<file path="src/rtl/sc_compute_sequencer_if.sv">
// Handshake/control bundle between the compute requester and the SNG-bank
// sequencer: requests in, bank controls and strobes out.
interface sc_compute_sequencer_if #(
  parameter int SEQ_LEN_W = 10,
  parameter int N_L_REG   = 7
);
  logic                 start;
  logic                 dense_mode;
  logic [SEQ_LEN_W-1:0] seq_len;
  logic                 read_req;
  logic                 abort;

  logic                 compute_en;
  logic                 comp_positive_phase;
  logic                 dense_en;
  logic                 read_en;
  logic                 lfsr_load;
  logic [N_L_REG-1:0]   lfsr_sel;
  logic                 busy;
  logic                 phase_done;
  logic                 done;
  logic                 read_ack;

  modport master (
    output start, dense_mode, seq_len, read_req, abort,
    input  compute_en, comp_positive_phase, dense_en, read_en,
    input  lfsr_load, lfsr_sel, busy, phase_done, done, read_ack
  );

  modport slave (
    input  start, dense_mode, seq_len, read_req, abort,
    output compute_en, comp_positive_phase, dense_en, read_en,
    output lfsr_load, lfsr_sel, busy, phase_done, done, read_ack
  );
endinterface

</file>
<file path="src/rtl/sc_compute_sequencer.sv">
// SNG/LFSR bank compute sequencer: optional reseed, +/- phase windows, read.
// Define SC_LFSR_RELOAD_EN to reseed every row LFSR before each compute.
module sc_compute_sequencer #(
  parameter int SEQ_LEN_W = 10,
  parameter int N_LFSR    = 81,
  parameter int N_L_REG   = 7
) (
  input logic                    CLK,
  input logic                    RESET_N,
  sc_compute_sequencer_if.slave  bus
);
  localparam int CNT_W =
    (SEQ_LEN_W > N_L_REG) ? SEQ_LEN_W : N_L_REG;

  if ((2 ** N_L_REG) < N_LFSR) begin : g_sel_chk
    $error("lfsr_sel too narrow for N_LFSR");
  end

`ifdef SC_LFSR_RELOAD_EN
  typedef enum logic [2:0] {
    S_IDLE, S_LOAD, S_POS, S_GAP, S_NEG, S_FIN, S_READ
  } state_t;
  localparam logic [CNT_W-1:0] LOAD_LAST = CNT_W'(N_LFSR - 1);
`else
  typedef enum logic [2:0] {
    S_IDLE, S_POS, S_GAP, S_NEG, S_FIN, S_READ
  } state_t;
`endif

  state_t               state, state_n;
  logic [CNT_W-1:0]     cnt, cnt_n;
  logic [SEQ_LEN_W-1:0] len_q, len_n;
  logic                 dense_q, dense_n;
  logic [CNT_W-1:0]     last, last_n;

  // Binary compute collapses each phase to a single cycle.
  function automatic logic [CNT_W-1:0] last_idx(
    input logic                 d,
    input logic [SEQ_LEN_W-1:0] l
  );
    return d ? CNT_W'(l - SEQ_LEN_W'(1)) : '0;
  endfunction

  assign last   = last_idx(dense_q, len_q);
  assign last_n = last_idx(dense_n, len_n);

  always_comb begin
    state_n = state;
    cnt_n   = cnt;
    len_n   = len_q;
    dense_n = dense_q;
    if (bus.abort) begin
      state_n = S_IDLE;
      cnt_n   = '0;
    end else begin
      unique case (state)
        S_IDLE: begin
          if (bus.start) begin
            dense_n = bus.dense_mode;
            len_n   = (bus.seq_len == '0) ?
                      SEQ_LEN_W'(1) : bus.seq_len;
            cnt_n   = '0;
`ifdef SC_LFSR_RELOAD_EN
            state_n = S_LOAD;
`else
            state_n = S_POS;
`endif
          end else if (bus.read_req) begin
            state_n = S_READ;
          end
        end
`ifdef SC_LFSR_RELOAD_EN
        S_LOAD: begin
          if (cnt == LOAD_LAST) begin
            state_n = S_POS;
            cnt_n   = '0;
          end else begin
            cnt_n = cnt + CNT_W'(1);
          end
        end
`endif
        S_POS: begin
          if (cnt == last) begin
            state_n = S_GAP;
            cnt_n   = '0;
          end else begin
            cnt_n = cnt + CNT_W'(1);
          end
        end
        S_GAP: begin
          state_n = S_NEG;
          cnt_n   = '0;
        end
        S_NEG: begin
          if (cnt == last) begin
            state_n = S_FIN;
            cnt_n   = '0;
          end else begin
            cnt_n = cnt + CNT_W'(1);
          end
        end
        S_FIN:   state_n = S_IDLE;
        S_READ:  state_n = S_IDLE;
        default: begin
          state_n = S_IDLE;
          cnt_n   = '0;
        end
      endcase
    end
  end

  // Outputs are decoded from the next state so they leave a flop.
  always_ff @(posedge CLK or negedge RESET_N) begin
    if (!RESET_N) begin
      state                   <= S_IDLE;
      cnt                     <= '0;
      len_q                   <= '0;
      dense_q                 <= 1'b0;
      bus.busy                <= 1'b0;
      bus.compute_en          <= 1'b0;
      bus.comp_positive_phase <= 1'b0;
      bus.dense_en            <= 1'b0;
      bus.read_en             <= 1'b0;
      bus.read_ack            <= 1'b0;
      bus.phase_done          <= 1'b0;
      bus.done                <= 1'b0;
    end else begin
      state                   <= state_n;
      cnt                     <= cnt_n;
      len_q                   <= len_n;
      dense_q                 <= dense_n;
      bus.busy                <= (state_n != S_IDLE);
      bus.compute_en          <= (state_n == S_POS) ||
                                 (state_n == S_NEG);
      bus.comp_positive_phase <= (state_n == S_POS);
      bus.dense_en            <= dense_n &&
                                 (state_n != S_IDLE) &&
                                 (state_n != S_READ);
      bus.read_en             <= (state_n == S_READ);
      bus.read_ack            <= (state_n == S_READ);
      bus.phase_done          <= ((state_n == S_POS) ||
                                  (state_n == S_NEG)) &&
                                 (cnt_n == last_n);
      bus.done                <= (state_n == S_FIN);
    end
  end

`ifdef SC_LFSR_RELOAD_EN
  always_ff @(posedge CLK or negedge RESET_N) begin
    if (!RESET_N) begin
      bus.lfsr_load <= 1'b0;
      bus.lfsr_sel  <= '0;
    end else begin
      bus.lfsr_load <= (state_n == S_LOAD);
      bus.lfsr_sel  <= (state_n == S_LOAD) ?
                       cnt_n[N_L_REG-1:0] : '0;
    end
  end
`else
  assign bus.lfsr_load = 1'b0;
  assign bus.lfsr_sel  = '0;
`endif

endmodule

</file>
<file path="src/flat_wrapper.sv">
// flat-port wrapper written by rule: the top's interface ports become plain ports
module sc_compute_sequencer_flat 
#(
  parameter int SEQ_LEN_W = 10,
  parameter int N_LFSR    = 81,
  parameter int N_L_REG   = 7
)
  (CLK, RESET_N, bus_start, bus_dense_mode, bus_seq_len, bus_read_req, bus_abort, bus_compute_en, bus_comp_positive_phase, bus_dense_en, bus_read_en, bus_lfsr_load, bus_lfsr_sel, bus_busy, bus_phase_done, bus_done, bus_read_ack);
  sc_compute_sequencer_if #(.SEQ_LEN_W(SEQ_LEN_W), .N_L_REG(N_L_REG)) bus_i ();
  input logic CLK;
  input logic RESET_N;
  input wire logic [$bits(bus_i.start)-1:0] bus_start;
  input wire logic [$bits(bus_i.dense_mode)-1:0] bus_dense_mode;
  input wire logic [$bits(bus_i.seq_len)-1:0] bus_seq_len;
  input wire logic [$bits(bus_i.read_req)-1:0] bus_read_req;
  input wire logic [$bits(bus_i.abort)-1:0] bus_abort;
  output wire logic [$bits(bus_i.compute_en)-1:0] bus_compute_en;
  output wire logic [$bits(bus_i.comp_positive_phase)-1:0] bus_comp_positive_phase;
  output wire logic [$bits(bus_i.dense_en)-1:0] bus_dense_en;
  output wire logic [$bits(bus_i.read_en)-1:0] bus_read_en;
  output wire logic [$bits(bus_i.lfsr_load)-1:0] bus_lfsr_load;
  output wire logic [$bits(bus_i.lfsr_sel)-1:0] bus_lfsr_sel;
  output wire logic [$bits(bus_i.busy)-1:0] bus_busy;
  output wire logic [$bits(bus_i.phase_done)-1:0] bus_phase_done;
  output wire logic [$bits(bus_i.done)-1:0] bus_done;
  output wire logic [$bits(bus_i.read_ack)-1:0] bus_read_ack;
  assign bus_i.start = bus_start;
  assign bus_i.dense_mode = bus_dense_mode;
  assign bus_i.seq_len = bus_seq_len;
  assign bus_i.read_req = bus_read_req;
  assign bus_i.abort = bus_abort;
  assign bus_compute_en = bus_i.compute_en;
  assign bus_comp_positive_phase = bus_i.comp_positive_phase;
  assign bus_dense_en = bus_i.dense_en;
  assign bus_read_en = bus_i.read_en;
  assign bus_lfsr_load = bus_i.lfsr_load;
  assign bus_lfsr_sel = bus_i.lfsr_sel;
  assign bus_busy = bus_i.busy;
  assign bus_phase_done = bus_i.phase_done;
  assign bus_done = bus_i.done;
  assign bus_read_ack = bus_i.read_ack;
  sc_compute_sequencer #(.SEQ_LEN_W(SEQ_LEN_W), .N_LFSR(N_LFSR), .N_L_REG(N_L_REG)) u_core (.CLK(CLK), .RESET_N(RESET_N), .bus(bus_i));
endmodule
</file>
<file path="config.mk">
export PLATFORM = ihp-sg13g2
export DESIGN_NAME = sc_compute_sequencer_flat
export DESIGN_NICKNAME = d
export VERILOG_FILES = /design/src/rtl/sc_compute_sequencer_if.sv /design/src/rtl/sc_compute_sequencer.sv /design/src/flat_wrapper.sv
export SDC_FILE = /design/constraint.sdc
export NUM_CORES = 1
export LEC_CHECK = 0
export ABC_AREA = 1
export BUFFER_PORTS_ARGS = -buffer_cell sg13g2_buf_2
export CAP_MARGIN = 10
export CORE_UTILIZATION = 35
export DETAILED_ROUTE_END_ITERATION = 10
export GPL_ROUTABILITY_DRIVEN = 1
export MAX_ROUTING_LAYER = Metal4
export SYNTH_ARGS = -nofsm -noshare
export SYNTH_HDL_FRONTEND = slang
export SYNTH_SLANG_ARGS = --single-unit
</file>
<file path="constraint.sdc">
create_clock -name CLK -period 4.7 [get_ports CLK]
set_clock_uncertainty 0.15 [all_clocks]
set_input_delay 0.705 -clock CLK [delete_from_list [all_inputs] [get_ports CLK]]
set_output_delay 0.705 -clock CLK [all_outputs]
set_load 0.05 [all_outputs]
</file>
<file path="ihp-sg13g2_excerpts/config.mk">
# Some lines of ihp-sg13g2/config.mk
# A value set with ?= is a default, which the design's own settings replace.
export DONT_USE_CELLS += \
sg13g2_lgcp_1 \
sg13g2_sighold \
sg13g2_slgcp_1 \
sg13g2_dfrbp_2
export MIN_ROUTING_LAYER    ?= Metal2
export MAX_ROUTING_LAYER    ?= Metal5
</file>
<file path="ihp-sg13g2_excerpts/tech.lef">
# Some lines of ihp-sg13g2/lef/sg13g2_tech.lef
LAYER Metal2
  TYPE ROUTING ;
  DIRECTION VERTICAL ;
  PITCH 0.48 ;
  WIDTH 0.20 ;
END Metal2
LAYER Metal3
  TYPE ROUTING ;
  DIRECTION HORIZONTAL ;
  PITCH 0.42 ;
  WIDTH 0.20 ;
END Metal3
LAYER Metal4
  TYPE ROUTING ;
  DIRECTION VERTICAL ;
  PITCH 0.48 ;
  WIDTH 0.20 ;
END Metal4
LAYER Metal5
  TYPE ROUTING ;
  DIRECTION HORIZONTAL ;
  PITCH 0.42 ;
  WIDTH 0.20 ;
END Metal5
# Some lines of ihp-sg13g2/lef/sg13g2_stdcell.lef
SITE CoreSite
  CLASS CORE ;
  SIZE 0.48 BY 3.78 ;
END CoreSite
</file>
<file path="ihp-sg13g2_excerpts/setRC.tcl">
# Some lines of ihp-sg13g2/setRC.tcl
# Resistance in kohm and capacitance in pF, per um of wire. Final timing uses extracted values instead.
set_layer_rc -layer Metal2 -resistance 2.53519E-03 -capacitance 1.69121E-04
set_layer_rc -layer Metal3 -resistance 1.54329E-03 -capacitance 1.82832E-04
set_layer_rc -layer Metal4 -resistance 6.31424E-04 -capacitance 1.66454E-04
set_layer_rc -layer Metal5 -resistance 6.84051E-04 -capacitance 8.57431E-05
set_wire_rc -signal -resistance 2.07259E-03 -capacitance 1.73072E-04
set_wire_rc -clock -resistance 2.48603E-03 -capacitance 1.44812E-04
</file>
<file path="ihp-sg13g2_excerpts/cells.lib">
/* An excerpt, not the whole library; the values are those that the flow read. Cells: for some kinds
   of gate, the type with the most instances after synthesis of the first run. Some cells of the
   worst setup path after layout of the first run are included. Delay tables are given for some arcs
   of that path. Further tables are examples, with their first few index points only. Other cells,
   attributes and tables are omitted. */
/* ihp-sg13g2/lib/sg13g2_stdcell_typ_1p20V_25C.lib */
library (sg13g2_stdcell_typ_1p20V_25C) {
  delay_model : table_lookup;
  capacitive_load_unit (1,pf);
  leakage_power_unit : "1pW";
  time_unit : "1ns";
  voltage_unit : "1V";
  nom_temperature : 25;
  nom_voltage : 1.2;
  operating_conditions (sg13g2_stdcell_typ_1p20V_25C) {
    process : 1;
    temperature : 25;
    voltage : 1.2;
  }
  lu_table_template (TIMING_DELAY_7x7ds1) {
    variable_1 : input_net_transition;
    variable_2 : total_output_net_capacitance;
  }
  power_lut_template (passive_POWER_7x1ds1) {
    variable_1 : input_transition_time;
  }
  cell (sg13g2_dfrbpq_1) {
    area : 48.9888;
    cell_leakage_power : 510.516;
    pin (Q) {
      direction : "output";
      function : "IQ";
      max_capacitance : 0.3;
    }
    pin (CLK) {
      direction : "input";
      capacitance : 0.00276968;
      internal_power () {
        rise_power (passive_POWER_7x1ds1) {
          index_1 ("0.0186, 0.0966");
          values ( \
            "0.0110468, 0.0106605" \
          );
        }
      }
    }
    pin (D) {
      direction : "input";
      capacitance : 0.00141962;
    }
    pin (RESET_B) {
      direction : "input";
      capacitance : 0.00508666;
    }
    ff (IQ,IQN) {
      clear : "RESET_B'";
      clocked_on : "CLK";
      next_state : "D";
    }
  }
  cell (sg13g2_inv_1) {
    area : 5.4432;
    cell_leakage_power : 63.0032;
    pin (Y) {
      direction : "output";
      function : "!(A)";
      max_capacitance : 0.3;
    }
    pin (A) {
      direction : "input";
      capacitance : 0.00286745;
    }
  }
  cell (sg13g2_nand2_1) {
    area : 7.2576;
    cell_leakage_power : 81.2456;
    pin (Y) {
      direction : "output";
      function : "!(A*B)";
      max_capacitance : 0.3;
      timing () {
        related_pin : "A";
        timing_sense : negative_unate;
        timing_type : combinational;
        cell_rise (TIMING_DELAY_7x7ds1) {
          index_1 ("0.0186, 0.0966, 0.174, 0.3294, 0.6408, 1.263, 2.5074");
          index_2 ("0.001, 0.0234, 0.039, 0.0648, 0.108, 0.18, 0.3");
          values ( \
            "0.022718, 0.0868603, 0.130096, 0.20142, 0.320847, 0.520133, 0.85146", \
            "0.0437056, 0.129513, 0.174291, 0.246105, 0.365471, 0.565524, 0.89649", \
            "0.0541793, 0.163308, 0.213434, 0.287968, 0.407899, 0.606988, 0.938816", \
            "0.0673349, 0.215685, 0.278617, 0.36541, 0.493274, 0.695091, 1.0268", \
            "0.0822709, 0.29173, 0.37664, 0.49014, 0.644312, 0.865312, 1.20561", \
            "0.0964593, 0.388683, 0.511224, 0.665425, 0.871485, 1.1448, 1.53076", \
            "0.10454, 0.507495, 0.681373, 0.905076, 1.19194, 1.56387, 2.05647" \
          );
        }
      }
    }
    pin (A) {
      direction : "input";
      capacitance : 0.00288593;
    }
    pin (B) {
      direction : "input";
      capacitance : 0.00297812;
    }
  }
  cell (sg13g2_nor2_1) {
    area : 7.2576;
    cell_leakage_power : 82.9235;
    pin (Y) {
      direction : "output";
      function : "!(A+B)";
      max_capacitance : 0.3;
    }
    pin (A) {
      direction : "input";
      capacitance : 0.00304068;
    }
    pin (B) {
      direction : "input";
      capacitance : 0.00291906;
    }
  }
  cell (sg13g2_nor3_2) {
    area : 16.3296;
    pin (Y) {
      direction : "output";
      function : "!(A+B+C)";
      max_capacitance : 0.6;
      timing () {
        related_pin : "C";
        timing_sense : negative_unate;
        timing_type : combinational;
        cell_rise (TIMING_DELAY_7x7ds1) {
          index_1 ("0.0186, 0.0966, 0.174, 0.3294, 0.6408, 1.263, 2.5074");
          index_2 ("0.001, 0.0468, 0.078, 0.1296, 0.216, 0.36, 0.6");
          values ( \
            "0.0462979, 0.253526, 0.390759, 0.617562, 0.997037, 1.62928, 2.68308", \
            "0.0695274, 0.282839, 0.420789, 0.648393, 1.02916, 1.66096, 2.71514", \
            "0.0837911, 0.313448, 0.451341, 0.678827, 1.05892, 1.69223, 2.74592", \
            "0.103388, 0.372808, 0.514885, 0.74282, 1.1224, 1.75539, 2.80949", \
            "0.131708, 0.469908, 0.631673, 0.872589, 1.25616, 1.88833, 2.94145", \
            "0.171893, 0.606864, 0.806901, 1.08925, 1.50625, 2.1514, 3.20189", \
            "0.229713, 0.794729, 1.05377, 1.40776, 1.91268, 2.63493, 3.73142" \
          );
        }
      }
    }
    pin (A) {
      direction : "input";
      capacitance : 0.00575969;
    }
    pin (B) {
      direction : "input";
      capacitance : 0.0057518;
    }
    pin (C) {
      direction : "input";
      capacitance : 0.00557185;
    }
  }
  cell (sg13g2_o21ai_1) {
    area : 9.072;
    pin (Y) {
      direction : "output";
      function : "!((A1+A2)*B1)";
      max_capacitance : 0.3;
      timing () {
        related_pin : "A2";
        timing_sense : negative_unate;
        timing_type : combinational;
        cell_rise (TIMING_DELAY_7x7ds1) {
          index_1 ("0.0186, 0.0966, 0.174, 0.3294, 0.6408, 1.263, 2.5074");
          index_2 ("0.001, 0.0234, 0.039, 0.0648, 0.108, 0.18, 0.3");
          values ( \
            "0.0584838, 0.216364, 0.323736, 0.501108, 0.797254, 1.29094, 2.11355", \
            "0.0878974, 0.251992, 0.359716, 0.537206, 0.834034, 1.32767, 2.1505", \
            "0.108542, 0.286795, 0.394957, 0.572486, 0.869307, 1.3633, 2.186", \
            "0.138326, 0.351492, 0.466028, 0.646014, 0.942668, 1.43697, 2.25916", \
            "0.182284, 0.454787, 0.590403, 0.787454, 1.09313, 1.58775, 2.4096", \
            "0.246029, 0.602823, 0.773941, 1.01491, 1.36082, 1.8818, 2.7062", \
            "0.341258, 0.812032, 1.03885, 1.34698, 1.78162, 2.39048, 3.28783" \
          );
        }
      }
    }
    pin (A1) {
      direction : "input";
      capacitance : 0.00337155;
    }
    pin (A2) {
      direction : "input";
      capacitance : 0.0033406;
    }
    pin (B1) {
      direction : "input";
      capacitance : 0.00320963;
    }
  }
}
</file>
Use of the excerpt's cells after synthesis of the first run
{"cell": "nand2_1", "n": 88, "area_um2": 638.7}
{"cell": "inv_1", "n": 46, "area_um2": 250.4}
{"cell": "dfrbpq_1", "n": 31, "area_um2": 1518.7}
{"cell": "nor2_1", "n": 31, "area_um2": 225.0}
{"cell": "o21ai_1", "n": 14, "area_um2": 127.0}
{"cell": "nor3_2", "n": 2, "area_um2": 32.7}
{"cell": "other types (19)", "n": 111, "area_um2": 1141.3}
{"cell": "total", "n": 323, "area_um2": 3933.6}

Slew, load and delay along the final worst setup path of the first run
Extracted parasitics: loads include the wires, and delays are computed at the effective capacitance, not at the whole load.
{"block": "layout_path_start", "path_type": "input-to-reg", "input_arrival_ns": 0.7050}
{"cell": "buf_2", "pins": "A to X", "edges": "fall to fall", "wire_delay_in_ns": 0.0000, "input_transition_ns": 0.0001, "fanout": 5, "load_cap_pF": 0.0237, "arc_delay_ns": 0.0826}
{"cell": "inv_2", "pins": "A to Y", "edges": "fall to rise", "wire_delay_in_ns": 0.0003, "input_transition_ns": 0.0476, "fanout": 8, "load_cap_pF": 0.0338, "arc_delay_ns": 0.0782}
{"cell": "nand3_1", "pins": "C to Y", "edges": "rise to fall", "wire_delay_in_ns": 0.0003, "input_transition_ns": 0.0789, "fanout": 8, "load_cap_pF": 0.0340, "arc_delay_ns": 0.2793}
{"cell": "o21ai_1", "pins": "A2 to Y", "edges": "fall to rise", "wire_delay_in_ns": 0.0006, "input_transition_ns": 0.2932, "fanout": 4, "load_cap_pF": 0.0153, "arc_delay_ns": 0.2618}
{"cell": "nand4_1", "pins": "B to Y", "edges": "rise to fall", "wire_delay_in_ns": 0.0002, "input_transition_ns": 0.2152, "fanout": 6, "load_cap_pF": 0.0246, "arc_delay_ns": 0.3360}
{"cell": "nor3_2", "pins": "C to Y", "edges": "fall to rise", "wire_delay_in_ns": 0.0003, "input_transition_ns": 0.3021, "fanout": 3, "load_cap_pF": 0.0155, "arc_delay_ns": 0.1828}
{"cell": "nand2_2", "pins": "A to Y", "edges": "rise to fall", "wire_delay_in_ns": 0.0002, "input_transition_ns": 0.1627, "fanout": 2, "load_cap_pF": 0.0115, "arc_delay_ns": 0.0911}
{"cell": "nor2_2", "pins": "B to Y", "edges": "fall to rise", "wire_delay_in_ns": 0.0001, "input_transition_ns": 0.0670, "fanout": 3, "load_cap_pF": 0.0148, "arc_delay_ns": 0.0909}
{"cell": "nand2_2", "pins": "A to Y", "edges": "rise to fall", "wire_delay_in_ns": 0.0002, "input_transition_ns": 0.0824, "fanout": 2, "load_cap_pF": 0.0086, "arc_delay_ns": 0.0644}
{"cell": "nand2_1", "pins": "A to Y", "edges": "fall to rise", "wire_delay_in_ns": 0.0000, "input_transition_ns": 0.0576, "fanout": 1, "load_cap_pF": 0.0036, "arc_delay_ns": 0.0419}
{"cell": "nand3_1", "pins": "A to Y", "edges": "rise to fall", "wire_delay_in_ns": 0.0000, "input_transition_ns": 0.0417, "fanout": 2, "load_cap_pF": 0.0073, "arc_delay_ns": 0.0909}
{"cell": "nand3_1", "pins": "C to Y", "edges": "fall to rise", "wire_delay_in_ns": 0.0000, "input_transition_ns": 0.0860, "fanout": 1, "load_cap_pF": 0.0038, "arc_delay_ns": 0.0670}
{"cell": "nand2_1", "pins": "B to Y", "edges": "rise to fall", "wire_delay_in_ns": 0.0000, "input_transition_ns": 0.0500, "fanout": 1, "load_cap_pF": 0.0035, "arc_delay_ns": 0.0560}
{"cell": "nor2_1", "pins": "A to Y", "edges": "fall to rise", "wire_delay_in_ns": 0.0000, "input_transition_ns": 0.0346, "fanout": 1, "load_cap_pF": 0.0037, "arc_delay_ns": 0.0626}
{"cell": "nand3_1", "pins": "B to Y", "edges": "rise to fall", "wire_delay_in_ns": 0.0000, "input_transition_ns": 0.0505, "fanout": 1, "load_cap_pF": 0.0036, "arc_delay_ns": 0.0800}
{"cell": "nor2b_1", "pins": "A to Y", "edges": "fall to rise", "wire_delay_in_ns": 0.0000, "input_transition_ns": 0.0585, "fanout": 1, "load_cap_pF": 0.0022, "arc_delay_ns": 0.0548}
{"block": "layout_path_end", "arrival_ns": 2.6278, "t_required_ns": 4.6535, "slack_ns": 2.0256}

==> metrics.txt, run 1 <==
R2R depth=17; Reg area=approximately 1500 µm²; largest family of logic cells by synthesized area=simple AND/OR/NAND/NOR gates; Pwr Density=between 150 and 200 nW/µm²; total grt overflow=0; PostCTS Resize Cnt=0; status=completed; NetSw=~170 µW; Die X=141 µm; Critical Path Source=bus_abort; Max Buffers Root-to-Sink=2; post-synthesis sequential area ratio=38.6%; top cells by area, synth=dfrbpq_1 (39%), nand2_1 (16%), xnor2_1 (6.6%); Worst Path Class, Setup=in -> reg; CTS buffer count=9; min cycle time layout=about 2700 ps; # Post-CTS Setup Buffers=0; synthesized area per cell=12.2 µm²; r2r setup slk=approximately 2100 ps; row cnt=27; DRT Wirelength=approximately 7 mm; Max Cap Viol=0; Fill cells=roughly 730; max incr delay on CP=about 340 ps; kind of cell adding the most delay to the critical path=simple AND/OR/NAND/NOR gates; root buf cell=buf_4; Clk Latency, worst-skew pair=about 220 ps; diodes inserted=0; initial antenna violation count=0; area share of the largest cell type after synthesis=about two fifths; Vias=a little under 2000; Pleak=between 0.4 and 0.5 µW; final net count=around 380; CP max FO=8; clock tree sinks=31; fin crit share=a little under three fifths; Ys Warns=1; Buf/Inv on CP=2; Slew Viols, Final=0; Worst-path clk slew=~40 ps; Core Area=10800 µm²; total track usage=under 10%; via count of the first global-routing pass=~2000; Top Ports=32; r2r startpoint=u_core.len_q[0]; Via density=around 5.4; Top cell by count, worst path=nand3_1; beginning of the worst hold path=u_core.state[2]; DR pass1 iterations=4; Crit-path slowest cell=nand4_1; post-synthesis xor/xnor area fraction=8.12%; Crit path depth=16; Slew Limit Headroom=between 80 and 90%; Worst Setup End Kind=flip-flop; DR iter-0 viols=133; worst hold path type=reg -> reg; Achievable Freq=around 370 MHz; Die ar.=19900 µm²; worst slew pin tran=between 300 and 400 ps; starting density of the core=a little over a third; CP endpoint=u_core.bus.phase_done; n_taps=0; Critical Path Source Type=primary input; chip height=roughly 140 µm; layout cell share with drive strength beyond 1=a little under an eighth; Routability Congestion=approximately 0.57; placed cell areas=4150 µm²; Peak VDD IR=~0.0023 V; Switching Fraction=24.8%; post-route ant nets=0; #FFs+latches synth=31; first-pass GRT wire length=11.6 mm; clock share of power=19.7%; CTS Hold Bufs=0; final hold vios=0; Tot Pwr=approximately 670 µW; Internal=502 µW; Cell Chain, Critical Path=buf_2, inv_2, nand3_1, o21ai_1, nand4_1, nor3_2, nand2_2, nor2_2, nand2_2, nand2_1, nand3_1, nand3_1, nand2_1, nor2_1, nand3_1, nor2b_1; multi-input logic area=around 2000 µm²; fraction of the mapped netlist area in compound gates=under 10%; max-fanout violation count=0; Syn Inst Count=323; final setup fails=0; Simple-Gate Fraction of Synth Area=36.6%; largest net degree at the start of global routing=9; Critical Path AT=2630 ps; port buffer count=23; post-synthesis mux area share=0%; Synth Flop Type=dfrbpq_1; Area growth syn-to-layout=9.09%; H-tree Lvls=3; wire per inst=~20 µm; setup TNS=0 ps; RSZ-0062 raised after global routing=false; sequential power share=58.5%; Distinct cells, synth=25; combinational power share=~22%; area leader, netlist=dfrbpq_1; # DRC=0; dpl hpwl=between 5 and 6 mm; reg2reg end=u_core.bus.phase_done; worst endpoint required time=4650 ps; CTS tree=done; Final Instance Area=~4300 µm²; mapped cell area=roughly 3900 µm²
-- worst min path at each step --
stage | to | slack [ps] | depth (start not counted)
after floorplan | u_core.bus.busy | 150 | 1
after global placement | u_core.bus.busy | 180 | 1
after detailed placement | u_core.bus.busy | 180 | 1
after CTS | u_core.bus.busy | 190 | 1
after global routing | u_core.bus.busy | 220 | 1
final | u_core.bus.busy | 200 | 1
-- per-layer routing --
| metal | wire length [µm] | track usage, % | vias up |
|---|---|---|---|
| Metal5 | 0 | - | - |
| Metal4 | 211 | 0 | 0 |
| Metal3 | 2910 | 7.70 | 28 |
| Metal2 | 4020 | 13.9 | 842 |
| Metal1 | - | - | 1085 |
-- worst register-to-register path: cells and delay by family (launching register included) --
kind,cells,stage delay (ps)
AND/OR/NAND/NOR,14,1710
flip-flops,1,200
buffers and inverters,1,190
AO/OA/AOI/OAI,1,130
XOR/XNOR,1,110
-- registers in the layout (all words and copies together), names as in the netlist --
register and count:
u_core.bus.read_en 1, u_core.state 3, u_core.bus.comp_positive_phase 1, u_core.bus.compute_en 1
u_core.bus.done 1, u_core.bus.phase_done 1, u_core.bus.dense_en 1, u_core.dense_q 1
u_core.cnt 10, u_core.bus.busy 1, u_core.len_q 10
-- layout make-up --
| cell class | count | area share (%) |
|---|---|---|
| flip-flops and latches | 31 | 35.4 |
| tie cells | 8 | 1.35 |
| repair buffers | 34 | 6.72 |
| clock inverters | 1 | 0.127 |
| inverters | 47 | 6.00 |
| multi-input cells | 229 | 47.4 |
| clock buffers | 9 | 3.04 |
-- cell usage in the layout (no fill, tap or decap) --
| cell | count |
|---|---|
| nand2_1 | 88 |
| inv_1 | 47 |
| nor2_1 | 31 |
| dfrbpq_1 | 31 |
| nand3_1 | 27 |
| buf_2 | 23 |
| xnor2_1 | 18 |
| o21ai_1 | 14 |
| a21oi_1 | 12 |
| buf_1 | 11 |
| buf_4 | 9 |
| tielo | 8 |
| nand2b_1 | 6 |
| nor2b_1 | 5 |
| nand4_1 | 5 |
| nor3_1 | 4 |
| nor2_2 | 4 |
| xor2_1 | 4 |
| a21o_1 | 3 |
| nor3_2 | 2 |
| and2_1 | 2 |
| nand2_2 | 2 |
| inv_2 | 1 |
| and3_1 | 1 |
| nor4_1 | 1 |
-- cell usage after synthesis (5+ instances only) --
master,number
nor2_1,31
nand2b_1,6
a21oi_1,12
o21ai_1,14
inv_1,46
buf_1,13
xnor2_1,18
dfrbpq_1,31
nand2_1,88
nor2b_1,5
nand4_1,5
nand3_1,27
-- cell families after synthesis --
logic type | Yosys count
AOI/OAI and AO/OA | 29
and+or+nand+nor | 178
DFF | 31
xor gates and xnor gates | 22
other | 1
buffers and inverters | 62
-- metrics by stage --
stage          setup WS [ps]  hold slack, ps  util (%)  instances
3_5_place_dp            1810             179      38.6        349
3_3_place_gp            1910             177      38.6        349
2_1_floorplan           2210             145         -        330
5_1_grt                 1740             218      39.8        359
6_report                2030             197      39.8        359
4_1_cts                 2060             190      39.8        359
-- power groups by stage --
stage	Sequential [µW]	Clock, µW	Combinational, µW
floorplan	398	0	106
global placement	394	0	143
detailed placement	395	0	145
CTS	391	136	146
global route	393	148	166
finish	391	131	146
No activity file was read; power rests on OpenSTA's default activity.
==> inputs of run 2 (changes only) <==
==> constraint.sdc (replaced) <==
create_clock -name CLK -period 2.2 [get_ports CLK]
set_clock_uncertainty 0.15 [all_clocks]
set_input_delay 0.33 -clock CLK [delete_from_list [all_inputs] [get_ports CLK]]
set_output_delay 0.33 -clock CLK [all_outputs]
set_load 0.05 [all_outputs]
==> run 2 against run 1 <==
  * First-iteration DRC count fell by 26%
  * Sequential share of layout area down 2.3 points
  * Non-clock buffer count grew 26
  * Routed wire length is 5.1% higher
  * Sequential power is 110% higher
  * Clock power up 120%
  * Hold slack worse by 67 ps
  * Register-to-register slack got worse by 2000 ps
==> metrics.txt, run 2 (synthesis gave the netlist of run 1 again) <==
port buffer count=23; Die ar.=between 15000 and 20000 µm²; commonest non-fill, non-tap cell in the layout=nand2_1; Via density=5.31; RSZ-0062 raised after global routing=true; worst slew pin tran=between 200 and 300 ps; via count of the first global-routing pass=between 2000 and 2500; final std cells w/o fill=between 300 and 400; worst endpoint required time=~2200 ps; chip height=~140 µm; final setup fails=0; DRT Wirelength=7.50 mm; starting density of the core=a little over a third; Metal2 usage=roughly 14%; wire per inst=19.5 µm; total grt overflow=0; Inst Count DP=about 370; H-tree Lvls=3; diodes inserted=0; Pwr Density=roughly 320 nW/µm²; Max Buffers Root-to-Sink=2; most frequent cells in the layout=nand2_1 (81), inv_1 (46), buf_1 (31); fin crit share=a little over nine tenths; min cycle time layout=about 2100 ps; setup TNS=0 ps; Routability Congestion=roughly 0.57; DR pass1 iterations=4; status=completed; # DRC=0; beginning of the worst hold path=bus_abort; total track usage=under 10%; Area growth syn-to-layout=16.9%; Achievable Freq=477 MHz; Critical Path Source Type=flip-flop; initial antenna violation count=0; CTS Hold Bufs=0; Max Cap Viol=0; CTS buffer count=9; Metal3 usage=just over 8%; Critical Path AT=2050 ps; Peak VDD IR=about 0.0023 V; r2r startpoint=u_core.len_q[1]; max-fanout violation count=0; Worst Path Class, Setup=reg -> reg; post-route ant nets=0; largest net degree at the start of global routing=9; final net count=about 400; dpl hpwl=approximately 6 mm; CP max FO=7; Die X=about 140 µm; CTS tree=done; Core Area=10800 µm²; clock tree sinks=31; worst hold path type=in -> reg; final hold vios=0; Pleak=~0.4 µW; Slew Viols, Final=0; Fill cells=around 700; Clk Latency, worst-skew pair=around 230 ps; Worst Setup End Kind=flip-flop; Slew Limit Headroom=between 80 and 90%; DR iter-0 viols=between 90 and 100; row cnt=27; GR peak layer=Metal2; Metal4 GRT Util=0%; layout cell share with drive strength beyond 1=roughly 16%; Vias=~2000; Worst-path clk slew=~40 ps; root buf cell=buf_4; Critical Path Source=u_core.len_q[1]; first-pass GRT wire length=approximately 12 mm; Largest regs=u_core.cnt: 10 flops, u_core.len_q: 10 flops, u_core.state: 3 flops; n_taps=0; post-place setup slack=-3.03 ps; fin worst setup slack=roughly 100 ps; Top Ports=32
[run 2: routing by layer]
layer	vias to the layer above	wire, µm
Metal3	25	3020
Metal4	0	142
Metal2	884	4340
Metal1	1136	-
Metal5	-	0
[run 2: final timing paths]
kind	depth (start not counted)	slack, ps	to
max	18	100	u_core.bus.phase_done
max reg2reg	18	100	u_core.bus.phase_done
min reg2reg	1	160	u_core.bus.busy
max in group asynchronous	3	1170	u_core.len_q[2]
min	2	130	u_core.cnt[4]
min in group asynchronous	1	190	u_core.cnt[9]
[run 2: metrics by stage]
step	total power, µW	hold slack, ps	instance area, µm²	utilization (%)
2_1_floorplan	1080	145	3980	-
3_3_place_gp	1180	177	4370	40.5
3_5_place_dp	1180	182	4370	40.5
4_1_cts	1470	121	4500	41.8
5_1_grt	1560	112	4600	42.7
6_report	1470	130	4600	42.7
[run 2: cell type report]
| type | instances | area, µm² | area share, % |
|---|---|---|---|
| multi-input combinational | 229 | 2070 | 45.0 |
| clock buffer | 9 | 131 | 2.84 |
| timing repair buffer | 60 | 552 | 12.0 |
| tie | 8 | 58.1 | 1.26 |
| inverter | 47 | 259 | 5.64 |
| clock inverter | 1 | 5.44 | 0.118 |
| sequential | 31 | 1520 | 33.1 |
[run 2: critical path, cell delays in order (launching register included)]
cell      delay [ps]
dfrbpq_2         190
nor2_2            70
nand4_1          170
nor3_2           180
buf_2            120
xnor2_1           80
nand2_1           70
xnor2_1          100
nor2_1            60
nand3_1          120
buf_8            120
buf_8             80
nand3_1           30
nand2_1           80
nand3_1           60
nand2_1           60
nor2_1            70
nand3_1          110
nor2b_1           60
[run 2: repair_timing]
item | 4_1_cts | 5_1_grt
setup buffers | 0 | 7
resized for setup | 0 | 14
setup endpoints to repair | 0 | 7
[run 2: where the power goes]
group / internal (µW) / switching, µW / total, µW
logic: 133 / 217 / 349
clock network: 151 / 135 / 286
registers: 815 / 22.3 / 838
==> inputs of run 3 (changes only) <==
--- a/config.mk
+++ b/config.mk
@@ -6,12 +6,14 @@
 export NUM_CORES = 1
 export LEC_CHECK = 0
 export ABC_AREA = 1
-export BUFFER_PORTS_ARGS = -buffer_cell sg13g2_buf_2
+export BUFFER_PORTS_ARGS = -buffer_cell sg13g2_buf_4
 export CAP_MARGIN = 10
 export CORE_UTILIZATION = 35
+export CTS_BUF_LIST = sg13g2_buf_8
 export DETAILED_ROUTE_END_ITERATION = 10
 export GPL_ROUTABILITY_DRIVEN = 1
 export MAX_ROUTING_LAYER = Metal4
+export SKIP_CTS_REPAIR_TIMING = 1
 export SYNTH_ARGS = -nofsm -noshare
 export SYNTH_HDL_FRONTEND = slang
 export SYNTH_SLANG_ARGS = --single-unit
==> run 3 against run 2 <==
  * Critical path depth is 1 higher
  * Setup slack better by 44 ps
  * Routed wire length is 3.8% higher
  * Sequential power is 0.6% higher
  * Utilization is 2.7 points higher
  * Global-route usage is 0.26 points higher
  * Flip-flop and latch count stayed put
  * Sequential share of layout area is 1.9 points lower
  * Die area stayed put
  * Final cell count is 3.1% higher
  * Power is 13% higher
  * Count of clock-buffer cells in the layout stayed put
  * Critical endpoint unchanged
==> metrics.txt, run 3 (synthesis gave the netlist of run 1 again) <==
status=completed; final design utilization=45.4%; most frequent cells in the layout=nand2_1 (80), inv_1 (45), buf_1 (40); Slew Viols, Final=0; Die X=about 140 µm; total grt overflow=0; Final Instance Area=4890 µm²; Clk Latency, worst-skew pair=170 ps; root buf cell=buf_8; Worst-path clk slew=about 30 ps; Critical Path AT=1950 ps; max layer used=Metal4; Routed Metal3 length=3.11 mm; CP max FO=8; DRT Wirelength=slightly below 8 mm; Slew Limit Headroom=between 80% and 90%; port buffer count=23; chip height=~140 µm; diodes inserted=0; Worst Path Class, Setup=reg -> reg; Fill cells=about 700; post-place setup slack=-0.222 ps; final setup fails=0; layout cell share with drive strength beyond 1=approximately 17%; wire per inst=approximately 20 µm; # DRC=0; Largest regs=u_core.cnt: 10 flops, u_core.len_q: 10 flops, u_core.state: 3 flops; dpl hpwl=roughly 6.3 mm; DR iter-0 viols=between 150 and 200; Area growth syn-to-layout=24.4%; total track usage=around 7.8%; Max Buffers Root-to-Sink=2; Vias=2096; post-route ant nets=0; Die ar.=roughly 20000 µm²; DR pass1 iterations=4; Critical Path Source Type=flip-flop; fin crit share=slightly above 90%; fin worst setup slack=~150 ps; commonest non-fill, non-tap cell in the layout=nand2_1; Routability Congestion=about 0.57; CTS buffer count=9; first-pass GRT wire length=approximately 12 mm; initial antenna violation count=0; clock tree sinks=31; Worst Setup End Kind=flip-flop; Top Ports=32; Achievable Freq=487 MHz; final net count=~410; worst hold path type=in -> reg; starting density of the core=between 30% and 40%; Pleak=between 0.3 and 0.4 µW; Metal2 Routed Length=roughly 4.5 mm; Metal4 wire length=about 160 µm; Peak VDD IR=between 0.006 and 0.007 V; Max Cap Viol=0; placed cell areas=about 4500 µm²; largest net degree at the start of global routing=9; n_taps=0; CTS tree=done; worst slew pin tran=between 200 and 300 ps; final hold vios=0; row cnt=27; worst endpoint required time=~2100 ps; Via density=between 5 and 6; Pwr Density=339 nW/µm²; max-fanout violation count=0; H-tree Lvls=3; Core Area=10800 µm²; via count of the first global-routing pass=~2100; min cycle time layout=between 2000 and 2500 ps
run 3: cell count changes in the layout (fill, tap and decap cells not counted), sizes merged:
cell  change
buf      +12
run 3: final cells by class:
type,count,area [µm²],share of cell area (%)
Multi-Input combinational cell,229,2070,42.4
Sequential cell,31,1530,31.2
Timing Repair Buffer,72,755,15.4
Inverter,47,261,5.34
Clock buffer,9,212,4.34
Tie cell,8,58.1,1.19
Clock inverter,1,5.44,0.111
run 3: per-layer routing:
layer	track usage [%]	vias up
Metal1	-	1163
Metal2	15.1	902
Metal3	8.16	31
Metal4	0	0
Metal5	-	-
run 3: power breakdown:
| group | internal [µW] | switching [µW] |
|---|---|---|
| Combinational | 140 | 217 |
| Sequential | 819 | 23.2 |
| Clock | 300 | 159 |
| Total | 1260 | 399 |
run 3: worst max-delay path, stage by stage (launching register included):
cell	delay, ps
dfrbpq_2	190
nor2_2	60
nand4_1	90
buf_2	110
nor3_2	150
buf_2	120
xnor2_1	90
nand2_1	70
xnor2_1	100
nor2_1	60
nand3_1	120
buf_8	120
buf_8	80
nand3_1	30
nand2_1	80
nand3_1	50
nand2_1	70
nor2_1	70
nand3_1	80
nor2b_1	60
run 3: worst paths after layout:
| check | start | end | slack [ps] | cells after the start |
|---|---|---|---|---|
| worst max-delay path | u_core.len_q[0] | u_core.bus.phase_done | 150 | 19 |
| worst min-delay path | bus_abort | u_core.cnt[4] | 170 | 2 |
| worst max register to register | u_core.len_q[0] | u_core.bus.phase_done | 150 | 19 |
| worst min register to register | u_core.cnt[6] | u_core.cnt[6] | 220 | 2 |
| max in group asynchronous | RESET_N | u_core.len_q[3] | 1190 | 3 |
| min in group asynchronous | RESET_N | u_core.bus.phase_done | 210 | 1 |
run 3: per-stage QoR:
| step | total power (µW) | TNS [ps] | hold slack [ps] | instances |
|---|---|---|---|---|
| 5_1_grt | 1750 | -40.3 | 169 | 397 |
| 6_report | 1660 | 0 | 170 | 397 |
| 3_5_place_dp | 1190 | -0.222 | 189 | 369 |
| 4_1_cts | 1650 | 0 | 166 | 379 |
| 3_3_place_gp | 1180 | 0 | 189 | 369 |
| 2_1_floorplan | 1080 | 0 | 145 | 330 |
